==> config.mk <==
export PLATFORM = asap7
export DESIGN_NAME = decode_unit
export DESIGN_NICKNAME = d
export VERILOG_FILES = /design/src/rtl/tta_pkg.sv /design/src/rtl/decode_unit.sv
export SDC_FILE = /design/constraint.sdc
export NUM_CORES = 1
export LEC_CHECK = 0
export BUFFER_PORTS_ARGS = -buffer_cell BUFx2_ASAP7_75t_R
export CORE_ASPECT_RATIO = 0.6
export CORE_MARGIN = 1.5
export CORE_UTILIZATION = 48
export CORNER = WC
export DETAILED_ROUTE_END_ITERATION = 10
export PLACE_DENSITY = 0.95
export SETUP_SLACK_MARGIN = 30.0
export SLEW_MARGIN = 10
export SYNTH_ARGS = -nofsm -noshare
export SYNTH_HDL_FRONTEND = slang
export SYNTH_SLANG_ARGS = --single-unit
==> constraint.sdc <==
# times in ps, capacitances in fF
create_clock -name clk -period 570 [get_ports clk]
set_input_delay 142.5 -clock clk [delete_from_list [all_inputs] [get_ports clk]]
set_output_delay 142.5 -clock clk [all_outputs]
set_load 10 [all_outputs]
==> src/rtl/tta_pkg.sv <==
// Shared field layout, widths and decoded-instruction type for the TTA core.
// Field positions are fixed by the 24-bit instruction encoding.
package tta_pkg;

    localparam int INSTR_W  = 24;
    localparam int REG_W    = 7;
    localparam int LIT_W    = 12;

    localparam int RSV_BIT  = 23;
    localparam int FMT_BIT  = 22;
    localparam int HL_BIT   = 21;
    localparam int DEST_MSB = 18;
    localparam int DEST_LSB = 12;
    localparam int SRC_MSB  = 11;
    localparam int SRC_LSB  = 5;
    localparam int LIT_MSB  = 11;
    localparam int LIT_LSB  = 0;

    localparam logic FMT_MOVE = 1'b0;
    localparam logic FMT_LOAD = 1'b1;

    typedef struct packed {
        logic             valid;
        logic             lit_mv;
        logic [REG_W-1:0] src;
        logic [REG_W-1:0] dest;
        logic             hl;
        logic [LIT_W-1:0] lit;
    } decoded_t;

    // Fields of the unselected format are forced to zero; validity only
    // looks at the reserved bits of the format that was actually selected.
    function automatic decoded_t decode_instr(input logic [INSTR_W-1:0] instr);
        decoded_t d;
        logic     rsv_ok;
        d        = '0;
        d.lit_mv = instr[FMT_BIT];
        d.dest   = instr[DEST_MSB:DEST_LSB];
        if (instr[FMT_BIT] == FMT_LOAD) begin
            d.hl   = instr[HL_BIT];
            d.lit  = instr[LIT_MSB:LIT_LSB];
            rsv_ok = (instr[20:19] == 2'b00);
        end else begin
            d.src  = instr[SRC_MSB:SRC_LSB];
            rsv_ok = (instr[21:19] == 3'b000) && (instr[4:0] == 5'b00000);
        end
        d.valid = ~instr[RSV_BIT] & rsv_ok;
        return d;
    endfunction

endpackage

==> src/rtl/decode_unit.sv <==
// Single-stage registered instruction decoder: move or 12-bit literal load.
// Every instruction decodes in one cycle with no stall; downstream gates on valid.
module decode_unit
    import tta_pkg::*;
(
    input  logic               clk,
    input  logic               rst,
    input  logic [INSTR_W-1:0] instr,
    output logic               valid,
    output logic               lit_mv,
    output logic [REG_W-1:0]   src,
    output logic [REG_W-1:0]   dest,
    output logic               hl,
    output logic [LIT_W-1:0]   lit
);

    decoded_t w_dec;
    decoded_t r_dec;

    always_comb begin
        w_dec = decode_instr(instr);
    end

    always_ff @(posedge clk) begin
        if (rst) begin
            r_dec <= '0;
        end else begin
            r_dec <= w_dec;
        end
    end

    assign valid  = r_dec.valid;
    assign lit_mv = r_dec.lit_mv;
    assign src    = r_dec.src;
    assign dest   = r_dec.dest;
    assign hl     = r_dec.hl;
    assign lit    = r_dec.lit;

endmodule

==> results.json, run 1 <==
{
  "outcome": "finished clean",
  "postRouteAntennaNets": 0,
  "critPathRequiredTime_ps": 428,
  "max_stage_delay_ps": 85,
  "netlist_instances": 96,
  "worst-path-buf-inv": 2,
  "core_um2": 25.3,
  "period_share": 0.660,
  "avgSynthCellArea_um2": 0.135,
  "totalWireLength_um": 253,
  "postCtsSetupBuffers": 0,
  "syn_nets": 122,
  "powerDensity_nw_per_um2": 5400,
  "rsz0062_at_grt": "false",
  "synth_top_area_cell": "DFFHQNx1",
  "synth.distinct_cells": 9,
  "overflow": 0,
  "drt_pass1_iterations": 2,
  "grt.total_usage": 0.0490,
  "cts_hold_buffers": 0,
  "die_y_um": 7.03,
  "grt_max_degree": 22,
  "finalSetupTns_ps": 0,
  "ys_seq_elements": 29,
  "cts_tree": "built",
  "grt_pass1_vias": 937,
  "nNetsFinal": 180,
  "relSlewSlack": 0.411,
  "crit_type": "flop to primary output",
  "vias": 871,
  "drc": 0,
  "synthArstFlopShare": 0,
  "area_growth_pct": 41.1,
  "drive_gt1_frac": 0.497,
  "top_usage_layer": "M2",
  "clkSlewWorstSetupHoldPaths_ps": 42,
  "use_m3": 0.0775,
  "cp_max_fo": 1,
  "place.gp.congestion": 0.503,
  "clock-sinks": 29,
  "final_util": 0.724,
  "grt_util_m4": 0.0440,
  "start_util": 0.513,
  "maxCapViolations": 0,
  "numCtsBuffers": 5,
  "yosysWarnings": 1,
  "cts_resized": 0,
  "hp-class": "input pin to flop",
  "tightest_slew_ps": 189,
  "setup_slack_ps": 194,
  "rows": 14,
  "fmax_ghz": 2.66,
  "grt_pass1_wl_um": 415,
  "io-pin-count": 55,
  "peakVddDrop_mv": 1.24,
  "post_drt_wl_per_cell_um": 1.38,
  "slowest_stage": "DFFHQNx1",
  "fp.dieArea_um2": 68.2,
  "num_antenna_cells": 0,
  "fin_crit_ps": 376,
  "final-setup-viol-count": 0,
  "synth_common_cells": "31 x INVx1, 29 x DFFHQNx1, 15 x AND2x2",
  "synth_top_area_share": 0.652,
  "cts-root-buf": "BUFx2",
  "cts_buffer_depth": 2,
  "avgViaCountPerCell": 4.76,
  "portBuffers": 54,
  "ys_seq_area_frac": 0.652,
  "cts.htree.levels": 2,
  "synth_area_um2": 13.0,
  "synth_most_common_cell": "INVx1",
  "fp.dieW_um": 9.71,
  "crit_path_start_kind": "flop",
  "worstPathCellList": "INVx1 -> BUFx2",
  "grt_use_m2": 0.0920,
  "drtIter0Drc": 13,
  "synth_area_leaders": "DFFHQNx1 65%, INVx1 10%, AND2x2 10%",
  "finalHoldWorstSlack_ps": 90.7,
  "synthFlopType": "DFFHQNx1",
  "nFillCells": 144,
  "pre_cts_ws_ps": 212,
  "arrival_ps": 234,
  "critPathTopFamily": "flip-flops",
  "finalMaxSlewViolations": 0,
  "power_leakage_nw": 226,
  "place.detailed.hpwl_um": 224,
  "hold_violations": 0,
  "end_kind": "primary output"
}
==> final cells by class <==
type                            count  area [um2]  area share
Tap cell                           28       0.816      0.0446
Clock buffer                        8       0.802      0.0438
Inverter                           31        1.36      0.0740
Sequential cell                    29        8.46       0.462
Timing Repair Buffer               54        3.94       0.215
Multi-Input combinational cell     33        2.95       0.161
==> placed cells by master (no fill, tap or decap) <==
cell      netlist  final
AND2x2         15     15
AND3x1         13     13
AOI21x1         1      1
BUFx10          0      1
BUFx2           3     59
BUFx4f          0      2
DFFHQNx1       29     29
INVx1          31     31
NOR2x1          1      1
OR3x1           1      1
OR4x1           2      2
==> power breakdown <==
group          total (mW)  switching, mW  internal, mW
registers          0.0494       0.000560        0.0488
logic              0.0167         0.0112       0.00541
clock network      0.0327         0.0151        0.0176
total              0.0988         0.0268        0.0718
==> kinds of logic (layout without fill, tap and decap cells) <==
kind of cell,count (synthesis),after routing,share of synthesized area
compound gates,1,1,0.00899
simple gates,32,32,0.218
buf+inv,34,93,0.121
flops,29,29,0.652
==> worst paths after layout <==
check                    startpoint                end  slack [ps]  depth (start not counted)
setup / recovery  lit[2]$_SDFF_PP0_             lit[2]         194                          2
hold / removal             instr[3]  lit[3]$_SDFF_PP0_          91                          2
==> state kept, by name (all words and copies together), names as in the netlist <==
signal  cells
valid       1
lit        12
lit_mv      1
dest        7
hl          1
src         7
==> through the flow <==
stage | area [um2] | cells | power [mW]
floorplan | 13.0 | 96 | 0.0628
global placement | 17.5 | 175 | 0.0679
detailed placement | 17.5 | 175 | 0.0682
CTS | 18.3 | 183 | 0.0993
global route | 18.3 | 183 | 0.102
finish | 18.3 | 183 | 0.0988
==> per-layer routing <==
layer | up-vias | wire length, um | share of wire
M1 | 388 | - | -
M2 | 386 | 105 | 0.42
M3 | 69 | 89 | 0.35
M4 | 28 | 36 | 0.14
M5 | 0 | 21 | 0.083
M6 | 0 | 0 | 0
M7 | - | 0 | 0
Note: power is estimated with default switching activity, not from simulation.
==> run 2: changes to the inputs <==
--- a/config.mk
+++ b/config.mk
@@ -5,13 +5,14 @@
 export SDC_FILE = /design/constraint.sdc
 export NUM_CORES = 1
 export LEC_CHECK = 0
+export ABC_AREA = 1
 export BUFFER_PORTS_ARGS = -buffer_cell BUFx2_ASAP7_75t_R
 export CORE_ASPECT_RATIO = 0.6
 export CORE_MARGIN = 1.5
-export CORE_UTILIZATION = 48
+export CORE_UTILIZATION = 47
 export CORNER = WC
 export DETAILED_ROUTE_END_ITERATION = 10
-export PLACE_DENSITY = 0.95
+export PLACE_DENSITY = 0.92
 export SETUP_SLACK_MARGIN = 30.0
 export SLEW_MARGIN = 10
 export SYNTH_ARGS = -nofsm -noshare
==> constraint.sdc (replaced) <==
# times in ps, capacitances in fF
create_clock -name clk -period 390 [get_ports clk]
set_input_delay 97.5 -clock clk [delete_from_list [all_inputs] [get_ports clk]]
set_output_delay 97.5 -clock clk [all_outputs]
set_load 10 [all_outputs]
==> run 2 against run 1 <==
  * Largest power group unchanged
  * Utilization is 4.0 points lower
  * Critical path type unchanged
  * Design area is 11% higher
  * Critical path depth is the same
  * Synthesized cell count up 3.1%
  * Die area rose by 13%
==> results.json, run 2 <==
{
  "cts_resized": 0,
  "synthFlopType": "DFFHQNx1",
  "fmax_ghz": 3.04,
  "area_growth_pct": 32.5,
  "power_leakage_nw": 257,
  "grt.total_usage": 0.0479,
  "ys_seq_area_frac": 0.551,
  "p_switching_mw": 0.0413,
  "tightest_slew_ps": 84.5,
  "slowest_stage": "DFFHQNx1",
  "fp.dieW_um": 10.4,
  "clock-sinks": 29,
  "comb_power_share": 0.186,
  "p_sw_frac": 0.279,
  "synth-adder-area-share": 0,
  "synth.distinct_cells": 13,
  "drtIter0Drc": 3,
  "cts_hold_buffers": 0,
  "grt_max_degree": 28,
  "pwr-share-seq": 0.488,
  "finalHoldWorstSlack_ps": 47.2,
  "relSlewSlack": 0.736,
  "num_antenna_cells": 0,
  "worstPathCellList": "INVx1 -> BUFx2",
  "nFillCells": 158,
  "grt_pass1_vias": 984,
  "outcome": "finished clean",
  "portBuffers": 54,
  "overflow": 0,
  "postRouteAntennaNets": 0,
  "drc": 0,
  "largest_reg_flops": 12,
  "synth-xor-area-share": 0,
  "synthSimpleGateAreaFrac": 0.303,
  "cts_tree": "built",
  "end_kind": "primary output",
  "drt_pass1_iterations": 2,
  "final-setup-viol-count": 0,
  "avgSynthCellArea_um2": 0.155,
  "ys_seq_elements": 29,
  "cts-root-buf": "BUFx2",
  "yosysWarnings": 1,
  "cts_buffer_depth": 2,
  "mostFrequentLayoutCell": "BUFx2",
  "hold_depth": 2,
  "rows": 15,
  "fin_crit_ps": 329,
  "post_drt_wl_per_cell_um": 1.50,
  "peakVddDrop_mv": 1.97,
  "netlist_instances": 99,
  "clkSlewWorstSetupHoldPaths_ps": 43,
  "powerDensity_nw_per_um2": 7280,
  "nNetsFinal": 184,
  "cts.htree.levels": 2,
  "numCtsBuffers": 5,
  "grt_pass1_wl_um": 459,
  "postCtsSetupBuffers": 0,
  "synthArstFlopShare": 0,
  "synth_common_cells": "29 x DFFHQNx1, 29 x INVx1, 13 x AND3x4",
  "synth_area_leaders": "DFFHQNx1 55%, AND3x4 17%, INVx1 8.3%",
  "io-pin-count": 55,
  "core_um2": 29.7,
  "final_cell_mix": "60 x BUFx2, 29 x INVx1, 29 x DFFHQNx1",
  "hp-class": "input pin to flop",
  "p_clk_frac": 0.326,
  "crit_path_start_kind": "flop",
  "synth_comb_area_leader": "simple AND/OR/NAND/NOR gates",
  "arrival_ps": 231,
  "syn_nets": 125,
  "synth_compound_area_frac": 0.00760,
  "rsz0062_at_grt": "false",
  "place.detailed.hpwl_um": 244,
  "period_share": 0.843,
  "fp.dieArea_um2": 77.1,
  "synth_area_um2": 15.4,
  "intPower_mw": 0.106,
  "totalWireLength_um": 284,
  "finalMaxSlewViolations": 0,
  "die_y_um": 7.43,
  "synth_top_area_share": 0.551,
  "drive_gt1_frac": 0.535,
  "finalSetupTns_ps": 0,
  "crit_type": "flop to primary output",
  "vias": 926,
  "avgViaCountPerCell": 4.90,
  "critPathRequiredTime_ps": 293,
  "max_stage_delay_ps": 82,
  "hold_violations": 0,
  "cp_max_fo": 1,
  "start_util": 0.516,
  "maxCapViolations": 0,
  "synth_top_area_cell": "DFFHQNx1",
  "place.gp.congestion": 0.505
}
run 2: final timing paths:
check,startpoint,to
max,lit[4]$_SDFF_PP0_,lit[4]
min,instr[10],src[5]$_SDFF_PP0_
run 2: cells by family (layout without fill, tap and decap cells):
family | after synthesis | in the layout
AOI/OAI and AO/OA | 1 | 1
DFF | 29 | 29
and+or+nand+nor | 35 | 35
buffers and inverters | 34 | 94
run 2: metrics by stage:
step	cells	area (um2)	total power [mW]	setup slack, ps	utilization
2_1_floorplan	99	15.4	0.0954	149	-
3_3_place_gp	181	19.5	0.102	111	0.657
3_5_place_dp	181	19.5	0.103	106	0.657
4_1_cts	189	20.3	0.149	57.4	0.684
5_1_grt	189	20.3	0.152	49.2	0.684
6_report	189	20.3	0.148	61.2	0.684
run 2: layout make-up:
cell class / count / area (um2) / share of cell area
clock buffers: 8 / 0.802 / 0.0394
inverters: 31 / 1.43 / 0.0703
multi-input cells: 36 / 4.77 / 0.234
flip-flops and latches: 29 / 8.46 / 0.416
well taps: 30 / 0.875 / 0.0430
repair buffers: 55 / 4.01 / 0.197
run 2: power by group through the flow:
stage                     logic [mW]  clock network, mW  registers [mW]
after floorplan               0.0206                  0          0.0748
after global placement        0.0275                  0          0.0749
after detailed placement      0.0278                  0          0.0749
after CTS                     0.0278             0.0490          0.0722
after global routing          0.0285             0.0514          0.0723
final                         0.0276             0.0482          0.0722
run 2: critical path: cells and delay by family, from the launching register on:
| kind | cells | cell delay (ps) |
|---|---|---|
| DFF | 1 | 82 |
| buffers and inverters | 2 | 75 |
run 2: routing by layer:
metal	global-route usage	routed length, um	vias up
M1	-	-	402
M2	0.0767	94	418
M3	0.0888	123	70
M4	0.0441	41	36
M5	0.0284	25	0
M6	0	0	0
M7	0	0	-
==> run 3: changes to the inputs <==
==> constraint.sdc (replaced) <==
# times in ps, capacitances in fF
create_clock -name clk -period 345 [get_ports clk]
set_input_delay 86.25 -clock clk [delete_from_list [all_inputs] [get_ports clk]]
set_output_delay 86.25 -clock clk [all_outputs]
set_load 10 [all_outputs]
==> run 3 against run 2 <==
  * Routed wire length rose by 5.6%
  * Utilization grew 4.3 points
  * Critical endpoint is now lit[11]
  * Via count grew 0.65%
  * Count of clock-buffer cells in the layout stayed put
  * Critical path depth did not move
==> results.json, run 3 (synthesized netlist as in run 2, its figures left out) <==
{
  "overflow": 0,
  "hold_depth": 2,
  "grt_pass1_vias": 981,
  "fp.dieW_um": 10.4,
  "drt-m2-wl_um": 97,
  "maxCapViolations": 0,
  "avgViaCountPerCell": 4.93,
  "drive_gt1_frac": 0.535,
  "drtIter0Drc": 15,
  "outcome": "finished clean",
  "cts_tree": "built",
  "core_um2": 29.7,
  "final_cell_mix": "30 x BUFx2, 29 x INVx1, 29 x DFFHQNx1",
  "io-pin-count": 55,
  "critPathRequiredTime_ps": 259,
  "rows": 15,
  "place.detailed.hpwl_um": 242,
  "p_total_mw": 0.171,
  "grt_max_degree": 28,
  "nNetsFinal": 184,
  "start_util": 0.516,
  "tightest_slew_ps": 74.1,
  "fp.dieArea_um2": 77.1,
  "cts-root-buf": "BUFx2",
  "dr_wl_m3_um": 141,
  "clkSlewWorstSetupHoldPaths_ps": 43,
  "cts_buffer_depth": 2,
  "grt_pass1_wl_um": 466,
  "die_y_um": 7.43,
  "grt.total_usage": 0.0494,
  "hold_violations": 0,
  "cp_max_fo": 1,
  "wl_m4_um": 33,
  "period_share": 0.892,
  "finalMaxSlewViolations": 0,
  "num_antenna_cells": 0,
  "drt_pass1_iterations": 2,
  "totalWireLength_um": 300,
  "fin_crit_ps": 308,
  "clock-sinks": 29,
  "relSlewSlack": 0.769,
  "crit_type": "flop to primary output",
  "area_growth_pct": 40.8,
  "worstHoldStart": "instr[6]",
  "end_kind": "primary output",
  "arrival_ps": 222,
  "crit_path_start_kind": "flop",
  "hp-class": "input pin to flop",
  "finalSetupTns_ps": 0,
  "cts.htree.levels": 2,
  "largest_reg_flops": 12,
  "placed_area_um2": 19.6,
  "fmax_ghz": 3.25,
  "final-setup-viol-count": 0,
  "post_drt_wl_per_cell_um": 1.59,
  "drc": 0,
  "rsz0062_at_grt": "true",
  "final_util": 0.727,
  "mostFrequentLayoutCell": "BUFx2",
  "portBuffers": 54,
  "numCtsBuffers": 5,
  "finalInstanceArea_um2": 21.6,
  "peakVddDrop_mv": 2.09,
  "postRouteAntennaNets": 0,
  "min_to": "src[1]$_SDFF_PP0_",
  "vias": 932,
  "place.gp.congestion": 0.505,
  "postCtsSetupBuffers": 0,
  "power_leakage_nw": 313,
  "powerDensity_nw_per_um2": 7920
}
run 3: worst max path at each step:
stage                            start                 end  slack, ps
finish              lit[11]$_SDFF_PP0_             lit[11]         37
global route        lit[11]$_SDFF_PP0_             lit[11]         25
CTS                 dest[2]$_SDFF_PP0_             dest[2]         30
detailed placement           instr[22]  lit[11]$_SDFF_PP0_         90
global placement             instr[22]   lit[7]$_SDFF_PP0_         93
floorplan           dest[0]$_SDFF_PP0_             dest[0]        115
run 3: worst max-delay path: stages, from the launching register on:
cell and delay, ps:
DFFHQNx1 82, INVx1 22, BUFx4f 43
run 3: power by group:
part | leakage, nW | internal (mW) | switching (mW) | total (mW)
registers | 79.7 | 0.0806 | 0.000908 | 0.0816
logic | 221 | 0.0133 | 0.0209 | 0.0345
clock network | 12.7 | 0.0291 | 0.0260 | 0.0551
run 3: final cells by class:
type                    instances  area [um2]
clock buffers                   8       0.802
repair buffers                 55        5.29
flip-flops and latches         29        8.46
fillers                       159        8.12
inverters                      31        1.43
multi-input cells              36        4.77
well taps                      30       0.875
run 3: layer usage:
layer,up-vias,GRT usage,share of wire
M2,426,0.0722,0.32
M7,-,0,0
M5,0,0.0370,0.090
M6,0,0,0
M3,67,0.0968,0.47
M1,402,-,-
M4,37,0.0394,0.11
run 3: what timing repair did:
item                       4_1_cts  5_1_grt
gates resized for setup         28       30
setup endpoints to repair       28       20
hold buffers                     0        0
run 3: stage by stage:
step	setup slack (ps)	hold WS, ps	std cells
4_1_cts	30.2	34.1	189
6_report	37.2	35.9	189
3_3_place_gp	93.1	121	181
5_1_grt	24.6	29.7	189
3_5_place_dp	90.0	122	181
2_1_floorplan	115	81.6	99
